File: src/rtl/synth_pkg.sv
// rtl/synth_pkg.sv - shared types and constants for the oscillator parameter controller
package synth_pkg;

  localparam int FREQ_W = 24;

  localparam logic [2:0] ADDR_FREQ0   = 3'd0;
  localparam logic [2:0] ADDR_FREQ1   = 3'd1;
  localparam logic [2:0] ADDR_FREQ2   = 3'd2;
  localparam logic [2:0] ADDR_DUTY    = 3'd3;
  localparam logic [2:0] ADDR_ENABLES = 3'd4;
  localparam logic [2:0] ADDR_GLIDE   = 3'd5;
  localparam logic [2:0] ADDR_CTRL    = 3'd6;

  localparam logic [7:0] DUTY_RST    = 8'h80;
  localparam logic [2:0] ENABLES_RST = 3'b111;

  typedef enum logic [1:0] {
    ST_IDLE,
    ST_PENDING,
    ST_GLIDE
  } state_t;

  // enables: bit0 square, bit1 sawtooth, bit2 triangle
  typedef struct packed {
    logic [FREQ_W-1:0] freq;
    logic [7:0]        duty;
    logic [2:0]        enables;
    logic [3:0]        rate;
    logic              osc;
  } param_t;

  localparam param_t PARAM_RST = '{
    freq:    '0,
    duty:    DUTY_RST,
    enables: ENABLES_RST,
    rate:    4'd0,
    osc:     1'b0
  };

endpackage

File: src/rtl/glide_stepper.sv
// rtl/glide_stepper.sv - one glide step of the frequency word toward its target
module glide_stepper
  import synth_pkg::*;
(
  input  logic [FREQ_W-1:0] current,
  input  logic [FREQ_W-1:0] target,
  input  logic [3:0]        rate,
  output logic [FREQ_W-1:0] freq_next,
  output logic              done
);

  logic signed [FREQ_W:0] diff;
  logic [FREQ_W-1:0]      mag;
  logic [FREQ_W-1:0]      shifted;
  logic [FREQ_W-1:0]      step;

  always_comb begin
    diff    = $signed({1'b0, target}) - $signed({1'b0, current});
    mag     = diff[FREQ_W] ? FREQ_W'(-diff) : diff[FREQ_W-1:0];
    shifted = mag >> rate;
    step    = (shifted == '0) ? FREQ_W'(1) : shifted;
    // Snapping to target when within one step keeps the word inside [start, target].
    done    = (mag <= step);
    if (done)
      freq_next = target;
    else if (diff[FREQ_W])
      freq_next = current - step;
    else
      freq_next = current + step;
  end

endmodule

File: src/rtl/osc_param_controller.sv
// rtl/osc_param_controller.sv - shadow/staged/active oscillator parameters applied at phase wrap
module osc_param_controller
  import synth_pkg::*;
#(
  parameter int GLIDE_DIV = 256
) (
  input  logic              clk,
  input  logic              rst_n,
  input  logic              wr_en,
  input  logic [2:0]        wr_addr,
  input  logic [7:0]        wr_data,
  input  logic              commit,
  input  logic [23:0]       phase_in,
  output logic [FREQ_W-1:0] frequency,
  output logic [7:0]        duty_cycle,
  output logic              enable_square,
  output logic              enable_sawtooth,
  output logic              enable_triangle,
  output logic              osc_enable,
  output logic              pending,
  output logic              glide_active
);

  localparam int CNT_W = (GLIDE_DIV > 1) ? $clog2(GLIDE_DIV) : 1;

  param_t            shadow;
  param_t            shadow_nxt;
  param_t            staged;
  state_t            state;
  logic [FREQ_W-1:0] target;
  logic [3:0]        rate;
  logic              prev_msb;
  logic [CNT_W-1:0]  tick_cnt;
  logic              wrap;
  logic              tick;
  logic              apply;
  logic              jump;
  logic [FREQ_W-1:0] step_freq;
  logic              step_done;
  logic              unused_phase;

  assign unused_phase = ^phase_in[22:0];
  assign wrap  = prev_msb & ~phase_in[23];
  assign tick  = (tick_cnt == CNT_W'(GLIDE_DIV - 1));
  // A stopped oscillator never wraps, so it takes the staged set right away.
  assign apply = (state == ST_PENDING) && (wrap || !osc_enable);
  assign jump  = (staged.rate == 4'd0) || !osc_enable;

  // Write merged into shadow first so a same-cycle commit captures it.
  always_comb begin
    shadow_nxt = shadow;
    if (wr_en) begin
      case (wr_addr)
        ADDR_FREQ0:   shadow_nxt.freq[7:0]   = wr_data;
        ADDR_FREQ1:   shadow_nxt.freq[15:8]  = wr_data;
        ADDR_FREQ2:   shadow_nxt.freq[23:16] = wr_data;
        ADDR_DUTY:    shadow_nxt.duty        = wr_data;
        ADDR_ENABLES: shadow_nxt.enables     = wr_data[2:0];
        ADDR_GLIDE:   shadow_nxt.rate        = wr_data[3:0];
        ADDR_CTRL:    shadow_nxt.osc         = wr_data[0];
        default:      ;
      endcase
    end
  end

  always_ff @(posedge clk or negedge rst_n) begin
    if (!rst_n) begin
      shadow   <= PARAM_RST;
      staged   <= PARAM_RST;
      prev_msb <= 1'b0;
    end else begin
      shadow   <= shadow_nxt;
      prev_msb <= phase_in[23];
      if (commit)
        staged <= shadow_nxt;
    end
  end

  glide_stepper u_glide_stepper (
    .current   (frequency),
    .target    (target),
    .rate      (rate),
    .freq_next (step_freq),
    .done      (step_done)
  );

  always_ff @(posedge clk or negedge rst_n) begin
    if (!rst_n) begin
      state           <= ST_IDLE;
      frequency       <= '0;
      duty_cycle      <= DUTY_RST;
      enable_square   <= ENABLES_RST[0];
      enable_sawtooth <= ENABLES_RST[1];
      enable_triangle <= ENABLES_RST[2];
      osc_enable      <= 1'b0;
      target          <= '0;
      rate            <= 4'd0;
      tick_cnt        <= '0;
      pending         <= 1'b0;
      glide_active    <= 1'b0;
    end else begin
      case (state)
        ST_IDLE: begin
          if (commit) begin
            state   <= ST_PENDING;
            pending <= 1'b1;
          end
        end
        ST_PENDING: begin
          if (apply) begin
            duty_cycle      <= staged.duty;
            enable_square   <= staged.enables[0];
            enable_sawtooth <= staged.enables[1];
            enable_triangle <= staged.enables[2];
            osc_enable      <= staged.osc;
            rate            <= staged.rate;
            target          <= staged.freq;
            tick_cnt        <= '0;
            if (jump)
              frequency <= staged.freq;
            // A commit on the applying wrap re-stages; any glide is frozen before it starts.
            if (commit) begin
              state <= ST_PENDING;
            end else if (jump) begin
              state   <= ST_IDLE;
              pending <= 1'b0;
            end else begin
              state        <= ST_GLIDE;
              pending      <= 1'b0;
              glide_active <= 1'b1;
            end
          end
        end
        ST_GLIDE: begin
          if (commit) begin
            state        <= ST_PENDING;
            pending      <= 1'b1;
            glide_active <= 1'b0;
          end else if (tick) begin
            frequency <= step_freq;
            tick_cnt  <= '0;
            if (step_done) begin
              state        <= ST_IDLE;
              glide_active <= 1'b0;
            end
          end else begin
            tick_cnt <= tick_cnt + CNT_W'(1);
          end
        end
        default: begin
          state        <= ST_IDLE;
          pending      <= 1'b0;
          glide_active <= 1'b0;
        end
      endcase
    end
  end

endmodule
File: config.mk
export PLATFORM = asap7
export DESIGN_NAME = osc_param_controller
export DESIGN_NICKNAME = d
export VERILOG_FILES = /design/src/rtl/synth_pkg.sv /design/src/rtl/glide_stepper.sv /design/src/rtl/osc_param_controller.sv
export SDC_FILE = /design/constraint.sdc
export NUM_CORES = 1
export LEC_CHECK = 0
export BUFFER_PORTS_ARGS = -buffer_cell BUFx2_ASAP7_75t_R
export CAP_MARGIN = 40
export CORE_MARGIN = 1.5
export CORE_UTILIZATION = 63
export CORNER = WC
export CTS_CLUSTER_SIZE = 28
export DETAILED_ROUTE_END_ITERATION = 8
export GPL_TIMING_DRIVEN = 0
export PLACE_DENSITY = 0.95
export SLEW_MARGIN = 20
export SYNTH_ARGS = -nofsm -noshare
export SYNTH_HDL_FRONTEND = slang
export SYNTH_SLANG_ARGS = --single-unit
File: constraint.sdc
# times in ps, capacitances in fF
create_clock -name clk -period 2320 [get_ports clk]
set_clock_uncertainty 20 [all_clocks]
set_input_delay 116 -clock clk [delete_from_list [all_inputs] [get_ports clk]]
set_output_delay 116 -clock clk [all_outputs]
set_load 5 [all_outputs]
==> results of run 1 <==
-- cells by family after synthesis --
family | after synthesis | synth area share, %
other cells | 1 | 0.01891
xor+xnor | 121 | 8.416
simple gates | 705 | 28.48
buf+inv | 211 | 5.655
flops | 157 | 25.73
compound gates | 585 | 30.69
fa+ha+maj | 16 | 1.002
-- sequential cells by signal (all words and copies together) (netlist names) --
| name | flops |
|---|---|
| staged | 40 |
| tick_cnt | 8 |
| osc_enable | 1 |
| prev_msb | 1 |
| duty_cycle | 8 |
| glide_active | 1 |
| pending | 1 |
| enable_square | 1 |
| state | 2 |
| enable_triangle | 1 |
| enable_sawtooth | 1 |
| rate | 4 |
| shadow | 40 |
| target | 24 |
| frequency | 24 |
-- critical path: cells and delay by family (launching register included) --
kind                       cells  cell delay [ps]
xor gates and xnor gates       4              238
adders and majority gates      3              177
DFF                            1              119
AOI/OAI and AO/OA             13              679
buffers and inverters          4              158
and+or+nand+nor               12              702
-- layout make-up --
type                            count  area (um^2)  area share (%)
Buffer                            116        8.894           3.520
Inverter                           95        4.184           1.656
Sequential cell                   157        59.52           23.55
Multi-Input combinational cell   1427        158.6           62.79
Clock inverter                      7       0.8311          0.3289
Tie cell                          157        6.867           2.718
Timing Repair Buffer               61        5.278           2.089
Clock buffer                       24        4.374           1.731
Tap cell                          140        4.082           1.616
-- cell usage after synthesis (12+ instances only) --
library cell,n,area [um^2]
AOI21x1,31,3.616
MAJx2,13,1.706
AOI221x1,14,2.858
NAND3x1,13,2.085
AND4x1,38,3.878
OR3x1,73,6.386
NOR3x1,13,2.085
OA21x2,143,14.59
AND5x1,12,1.400
AO32x1,22,2.566
AO211x2,14,3.266
OR4x1,26,2.654
OA211x2,57,6.648
BUFx2,106,7.727
AO22x1,22,2.887
AOI211x1,21,3.674
AND3x1,73,6.386
XOR2x2,23,3.689
XNOR2x2,94,15.08
AND2x2,116,10.15
OR5x1,14,1.633
OR2x2,45,3.937
DFFASRHQNx1,157,59.52
AO221x1,23,3.353
OAI21x1,43,5.016
OA31x2,18,3.937
AOI22x1,14,2.041
NAND2x1,187,16.36
AO21x1,137,11.98
INVx1,93,4.068
NOR2x1,89,7.786
-- final timing paths --
kind / start / end / slack (ps) / cells after the start
max: target[0] / frequency[21] / 177 / 36
min reg2reg: tick_cnt[4] / tick_cnt[4] / 66 / 1
min in group asynchronous: rst_n / duty_cycle[6] / 27 / 3
min: wr_data[5] / shadow[29] / 23 / 2
max reg2reg: target[0] / frequency[21] / 177 / 36
max in group asynchronous: rst_n / shadow[5] / 2018 / 5
-- layer usage --
metal	routed length, um	up-vias	global-route usage [%]
M7	4	-	0.09240
M6	1	2	0
M5	210	4	3.397
M4	864	214	3.414
M3	3178	1910	32.54
M2	1698	10440	29.51
M1	-	6770	-
-- stage by stage --
| stage | cell area [um^2] | hold slack [ps] | setup WS, ps | utilization, % | cells |
|---|---|---|---|---|---|
| after global placement | 246.1 | 63.71 | 244.2 | 68.10 | 2145 |
| after detailed placement | 247.0 | 66.19 | 217.6 | 68.37 | 2147 |
| after floorplan | 238.1 | 53.16 | 394.4 | - | 1952 |
| after global routing | 252.7 | 16.16 | 132.3 | 69.94 | 2184 |
| after CTS | 252.5 | 5.179 | 208.2 | 69.87 | 2181 |
| final | 252.7 | 23.17 | 176.9 | 69.94 | 2184 |
==> flow_summary.yaml, run 1 <==
layout:
  insertedDiodeCount: 0
  drive_above_1_share_pct: 37.23
  final_cell_mix: "NAND2x1 (187), BUFx2 (167), DFFASRHQNx1 (157), TIEHIx1 (157), OA21x2 (143)"
  area_growth_pct: 9.248
  num-fill-cells: 1594
  final_common_cell: "NAND2x1"
  nets: 2074
yosys:
  ys_async_sr_fraction_pct: 100.0
  avgSynthCellArea_um2: 0.1288
  synth-seq-cells: 157
  synthFlopType: "DFFASRHQNx1"
  yosysWarnings: 1
  synth_cells: 1796
  synth_cell_type_count: 47
  synth_area_um2: 231.3
  ys_seq_area_share_pct: 25.73
die:
  num_io_pins: 77
  die_h_um: 22.16
  row_count: 70
  core_area_um2: 361.3
  die_w_um: 22.16
  start_util_pct: 64.02
  die_area_um2: 491.1
global_routing:
  grt_pass1_wl_um: 9017
  overflow: 0
  grt_use_total_pct: 14.29
  grt_max_degree: 58
  grt_pass1_vias: 17100
drt:
  wl_per_cell_um: 2.728
  via_per_inst: 8.853
  drc: 0
  routed_wl_um: 5958
  vias: 19340
  dr.pass1.iters: 4
  drt-initial-drc-count: 567
  ant_nets: 0
clock_network:
  htreeDepth: 4
  cts_hold_buf: 3
  clkSlewWorstSetupHoldPaths_ps: 24
  clock-sinks: 157
  cts_root_buf: "BUFx4"
  cts_max_path_buffers: 2
  cts_setup_buffers: 0
  clk_latency_ps: 125
  cts_buffers: 17
  cts_resized: 0
  cts_tree: "done"
timing:
  finalSetupTns_ps: 0
  timing.fmax_mhz: 466.6
  finalHoldViolations: 0
  slew_headroom_pct: 51.22
  setup_viol: 0
  timing.final.crit_period_ps: 2143
  rsz0062_at_grt: "no"
  fin_crit_sh_pct: 92.38
  slew_violations: 0
  tightest_slew_ps: 156.1
setup_path:
  critPathMaxStageDelay_ps: 119
  end_kind: "flop"
  path_class: "flop to flop"
  arrival_ps: 2213
  crit_path_max_fanout: 10
  crit_required_ps: 2390
  startpoint_type: "flop"
  cp_slowest_cell: "DFFASRHQNx1"
hold_path:
  hold_path.class: "input pin to flop"
job:
  maxCapViolations: 0
placed_design:
  io_buffers: 53
  gp_congestion: 0.6847
  dp.final_hpwl_um: 4715
status:
  status: "finished, final reports clean"
Power of run 1 is left out: the tool's default activity adds up to more than one toggle a clock period on the data nets, which glitch-free logic cannot reach.
==> inputs of run 2 (changes only) <==
--- a/config.mk
+++ b/config.mk
@@ -14,6 +14,7 @@
 export DETAILED_ROUTE_END_ITERATION = 8
 export GPL_TIMING_DRIVEN = 0
 export PLACE_DENSITY = 0.95
+export RECOVER_POWER = 50
 export SLEW_MARGIN = 20
 export SYNTH_ARGS = -nofsm -noshare
 export SYNTH_HDL_FRONTEND = slang
==> run 2 against run 1 <==
Highest routed layer unchanged. Via count shrank 0.76%. The flow now finishes with violations (max-slew violations). Largest cell class unchanged. Non-clock buffer count did not move. Global-route usage unchanged. Register-to-register slack worse by 2 ps. Clock-buffer cell count did not move. Worst setup slack worse by 1.8 ps. Critical endpoint unchanged. Sequential share of layout area up 0.078 points. Die area unchanged.
==> flow_summary.yaml, run 2 (same netlist as run 1, synthesis figures left out) <==
layout:
  insertedDiodeCount: 0
  ff_latch_area_um2: 59.52
  final_core_util_pct: 69.71
  drive_above_1_share_pct: 37.23
  multiInputGateArea_um2: 158.6
  num-fill-cells: 1599
  area_growth_pct: 8.888
  final_cell_mix: "NAND2x1 (187), BUFx2 (170), DFFASRHQNx1 (157), TIEHIx1 (157), OA21x2 (143)"
  reg_top3: "shadow: 40 flops, staged: 40 flops"
  final_common_cell: "NAND2x1"
  nets: 2074
  final_cells: 2184
setup_path:
  r2r_cells: 36
  startpoint: "target[0]"
  end_kind: "flop"
  critPathCapture: "frequency[21]"
  crit_required_ps: 2390
  path_class: "flop to flop"
  crit_path_max_fanout: 10
  r2r-start: "target[0]"
  reg2reg_to: "frequency[21]"
  critPathMaxStageDelay_ps: 120
  startpoint_type: "flop"
  cp_slowest_cell: "DFFASRHQNx1"
  reg2reg_slack_ps: 175
  arrival_ps: 2215
placed_design:
  dp.final_hpwl_um: 4715
  dp_cells: 2147
  io_buffers: 53
  gp_congestion: 0.6847
clock_network:
  cts_tree: "done"
  cts_buffers: 17
  cts_hold_buf: 3
  clkSlewWorstSetupHoldPaths_ps: 25
  cts_root_buf: "BUFx4"
  cts_setup_buffers: 0
  clock-sinks: 157
  htreeDepth: 4
  cts_max_path_buffers: 2
  clk_latency_ps: 124
  cts_resized: 0
global_routing:
  grt_pass1_wl_um: 9017
  grt_max_degree: 58
  grt_pass1_vias: 17100
  grt_use_total_pct: 14.29
  overflow: 0
die:
  num_io_pins: 77
  die_w_um: 22.16
  core_area_um2: 361.3
  row_count: 70
  die_area_um2: 491.1
  start_util_pct: 64.02
  die_h_um: 22.16
timing:
  slew_violations: 162
  timing.final.crit_period_ps: 2145
  setup_viol: 0
  slew_headroom_pct: -20.08
  fin_crit_sh_pct: 92.45
  rsz0062_at_grt: "no"
  timing.fmax_mhz: 466.2
  finalSetupTns_ps: 0
  finalHoldViolations: 0
  tightest_slew_ps: 384.3
  whs_ps: 22.85
drt:
  drc: 0
  vias: 19190
  drt-initial-drc-count: 530
  dr.pass1.iters: 4
  ant_nets: 0
  wl_per_cell_um: 2.724
  via_per_inst: 8.786
  routed_wl_um: 5950
job:
  maxCapViolations: 0
hold_path:
  hold_path.class: "input pin to flop"
status:
  status: "finished, violations left"
  violations: "max-slew violations"
-- run 2: cell types whose count changed in the layout (fill, tap and decap cells not counted) --
cell	change
BUFx24	-2
BUFx8	-1
BUFx2	+3
-- run 2: metal layers --
| metal | global-route usage (%) | wire (um) | vias up | share of wire, % |
|---|---|---|---|---|
| M4 | 3.414 | 858 | 191 | 14 |
| M1 | - | - | 6770 | - |
| M3 | 32.54 | 3176 | 1895 | 53 |
| M7 | 0.09240 | 4 | - | 0.067 |
| M5 | 3.397 | 206 | 2 | 3.5 |
| M6 | 0 | 0 | 2 | 0 |
| M2 | 29.51 | 1702 | 10330 | 29 |
-- run 2: cell type report --
class,count,share of cell area (%)
Buffer,116,3.532
Clock buffer,24,1.737
Clock inverter,7,0.3300
Inverter,95,1.662
Multi-Input combinational cell,1427,62.99
Sequential cell,157,23.63
Tap cell,140,1.621
Tie cell,157,2.727
Timing Repair Buffer,61,1.766
-- run 2: metrics by stage --
stage	instance area (um^2)	worst slack, ps
after detailed placement	247.0	217.6
after CTS	252.5	208.2
after floorplan	238.1	394.4
after global routing	251.8	132.3
after global placement	246.1	244.2
final	251.8	175.1
-- run 2: worst min path at each step --
stage / from / to / slack, ps / cells after the start
floorplan: rst_n / duty_cycle[7] / 53 / 0
global placement: tick_cnt[4] / tick_cnt[4] / 64 / 1
detailed placement: tick_cnt[4] / tick_cnt[4] / 66 / 1
CTS: rst_n / duty_cycle[6] / 5 / 2
global route: wr_data[7] / shadow[39] / 16 / 2
finish: wr_data[5] / shadow[29] / 23 / 2
-- run 2: critical path, delay by kind of cell (launching register included) --
| family | cells | cell delay (ps) |
|---|---|---|
| AOI/OAI and AO/OA | 13 | 679 |
| xor gates and xnor gates | 4 | 238 |
| adders and majority gates | 3 | 177 |
| DFF | 1 | 120 |
| and+or+nand+nor | 12 | 703 |
| buffers and inverters | 4 | 158 |
Power of run 2 is left out for the same reason.
==> inputs of run 3 (changes only) <==
--- a/config.mk
+++ b/config.mk
@@ -7,9 +7,11 @@
 export LEC_CHECK = 0
 export BUFFER_PORTS_ARGS = -buffer_cell BUFx2_ASAP7_75t_R
 export CAP_MARGIN = 40
+export CORE_ASPECT_RATIO = 0.9
 export CORE_MARGIN = 1.5
 export CORE_UTILIZATION = 63
 export CORNER = WC
+export CTS_CLUSTER_DIAMETER = 15
 export CTS_CLUSTER_SIZE = 28
 export DETAILED_ROUTE_END_ITERATION = 8
 export GPL_TIMING_DRIVEN = 0
==> run 3 against run 2 <==
The flow still finishes with violations (max-slew violations). Largest cell class unchanged. Cell count decreased by 0.37%. Fmax decreased by 1.0%. Critical endpoint unchanged. Highest routed layer is now M6. First-iteration DRC count increased by 38%. Hold slack got worse by 8.2 ps. Non-clock buffer count decreased by 1. Via count increased by 3.5%. Clock-buffer cell count unchanged.
==> flow_summary.yaml, run 3 (same netlist as run 1, synthesis figures left out) <==
job:
  maxCapViolations: 0
drt:
  dr.pass1.iters: 4
  drt-initial-drc-count: 733
  vias: 19860
  ant_nets: 0
  wl_per_cell_um: 2.853
  via_per_inst: 9.125
  drc: 0
  routed_wl_um: 6209
setup_path:
  crit_required_ps: 2396
  reg2reg_to: "frequency[21]"
  startpoint_type: "flop"
  arrival_ps: 2243
  r2r-start: "target[0]"
  cp_slowest_cell: "DFFASRHQNx1"
  path_class: "flop to flop"
  r2r_cells: 36
  end_kind: "flop"
  reg2reg_slack_ps: 153
  crit_path_max_fanout: 10
  critPathMaxStageDelay_ps: 121
layout:
  insertedDiodeCount: 0
  num-fill-cells: 1594
  final_cell_mix: "NAND2x1 (187), BUFx2 (168), DFFASRHQNx1 (157), TIEHIx1 (157), OA21x2 (143)"
  reg_top3: "shadow: 40 flops, staged: 40 flops"
  area_growth_pct: 9.078
  final_cells: 2176
  nets: 2073
  drive_above_1_share_pct: 37.23
  postLayoutCellArea_um2: 252.3
  final_common_cell: "NAND2x1"
clock_network:
  cts_resized: 0
  cts_tree: "done"
  cts_root_buf: "BUFx4"
  clock-sinks: 157
  clk_latency_ps: 129
  clkSlewWorstSetupHoldPaths_ps: 27
  cts_setup_buffers: 0
  cts_buffers: 17
  cts_max_path_buffers: 2
  htreeDepth: 4
die:
  die_w_um: 23.20
  die_h_um: 21.18
  num_io_pins: 77
  row_count: 66
  start_util_pct: 64.44
  die_area_um2: 491.2
  core_area_um2: 358.9
placed_design:
  post_dp_cell_area_um2: 246.8
  io_buffers: 53
  dp.final_hpwl_um: 4803
  dp_cells: 2139
  gp_congestion: 0.6832
timing:
  finalSetupTns_ps: 0
  slew_violations: 114
  tightest_slew_ps: 428.3
  slew_headroom_pct: -33.84
  fin_crit_sh_pct: 93.41
  whs_ps: 14.64
  rsz0062_at_grt: "no"
  finalHoldViolations: 0
  setup_viol: 0
  timing.fmax_mhz: 461.4
  timing.final.crit_period_ps: 2167
hold_path:
  hold_path_end: "shadow[22]"
  hold_path_depth: 2
  hold_path.class: "input pin to flop"
  hold_start: "wr_data[6]"
status:
  status: "finished, violations left"
  violations: "max-slew violations"
global_routing:
  overflow: 0
  grt_max_degree: 60
  grt_use_total_pct: 14.77
  grt_pass1_vias: 17360
  grt_pass1_wl_um: 9366
==> run 3: changes by cell type in the layout (fill, tap and decap cells not counted) <==
cell          change
INVx6             +1
BUFx2             -2
BUFx8             +1
INVx4             -2
CKINVDCx6p67      +2
==> run 3: repair_timing <==
| action | CTS | global route |
|---|---|---|
| hold buffers | 5 | 0 |
| endpoints found under the hold margin | 47 | 0 |
| setup endpoints to repair | 0 | 0 |
==> run 3: worst max-delay path by stage <==
stage	from	endpoint	cells past startpoint
CTS	target[0]	frequency[21]	36
finish	target[0]	frequency[21]	36
global route	target[0]	frequency[21]	36
global placement	target[0]	frequency[21]	36
floorplan	frequency[1]	frequency[21]	35
detailed placement	target[0]	frequency[21]	36
==> run 3: cell type report <==
type | instances | area (um^2) | share of cell area [%]
Buffer | 116 | 8.894 | 3.525
Clock buffer | 24 | 4.476 | 1.774
Clock inverter | 8 | 1.473 | 0.5837
Inverter | 95 | 4.184 | 1.659
Multi-Input combinational cell | 1427 | 158.6 | 62.88
Sequential cell | 157 | 59.52 | 23.59
Tap cell | 132 | 3.849 | 1.526
Tie cell | 157 | 6.867 | 2.722
Timing Repair Buffer | 60 | 4.374 | 1.734
==> run 3: per-stage QoR <==
stage               util, %  worst slack, ps
floorplan                 -            394.4
global placement      68.49            235.1
detailed placement    68.76            213.9
CTS                   70.52            200.8
global route          70.29            121.6
finish                70.29            152.8
==> run 3: layer usage <==
metal / track usage, % / vias up / wire length, um
M1: - / 6771 / -
M6: 0 / 0 / 9
M5: 2.795 / 16 / 170
M7: 0 / - / 0
M2: 33.95 / 10530 / 1750
M3: 29.79 / 2289 / 3052
M4: 5.570 / 250 / 1226
==> run 3: worst max-delay path, delay by kind of cell (launching register included) <==
family | cells | cell delay [ps]
DFF | 1 | 121
adders and majority gates | 3 | 173
AOI/OAI and AO/OA | 13 | 697
buffers and inverters | 4 | 161
and+or+nand+nor | 12 | 710
xor gates and xnor gates | 4 | 235
Power of run 3 is left out for the same reason.
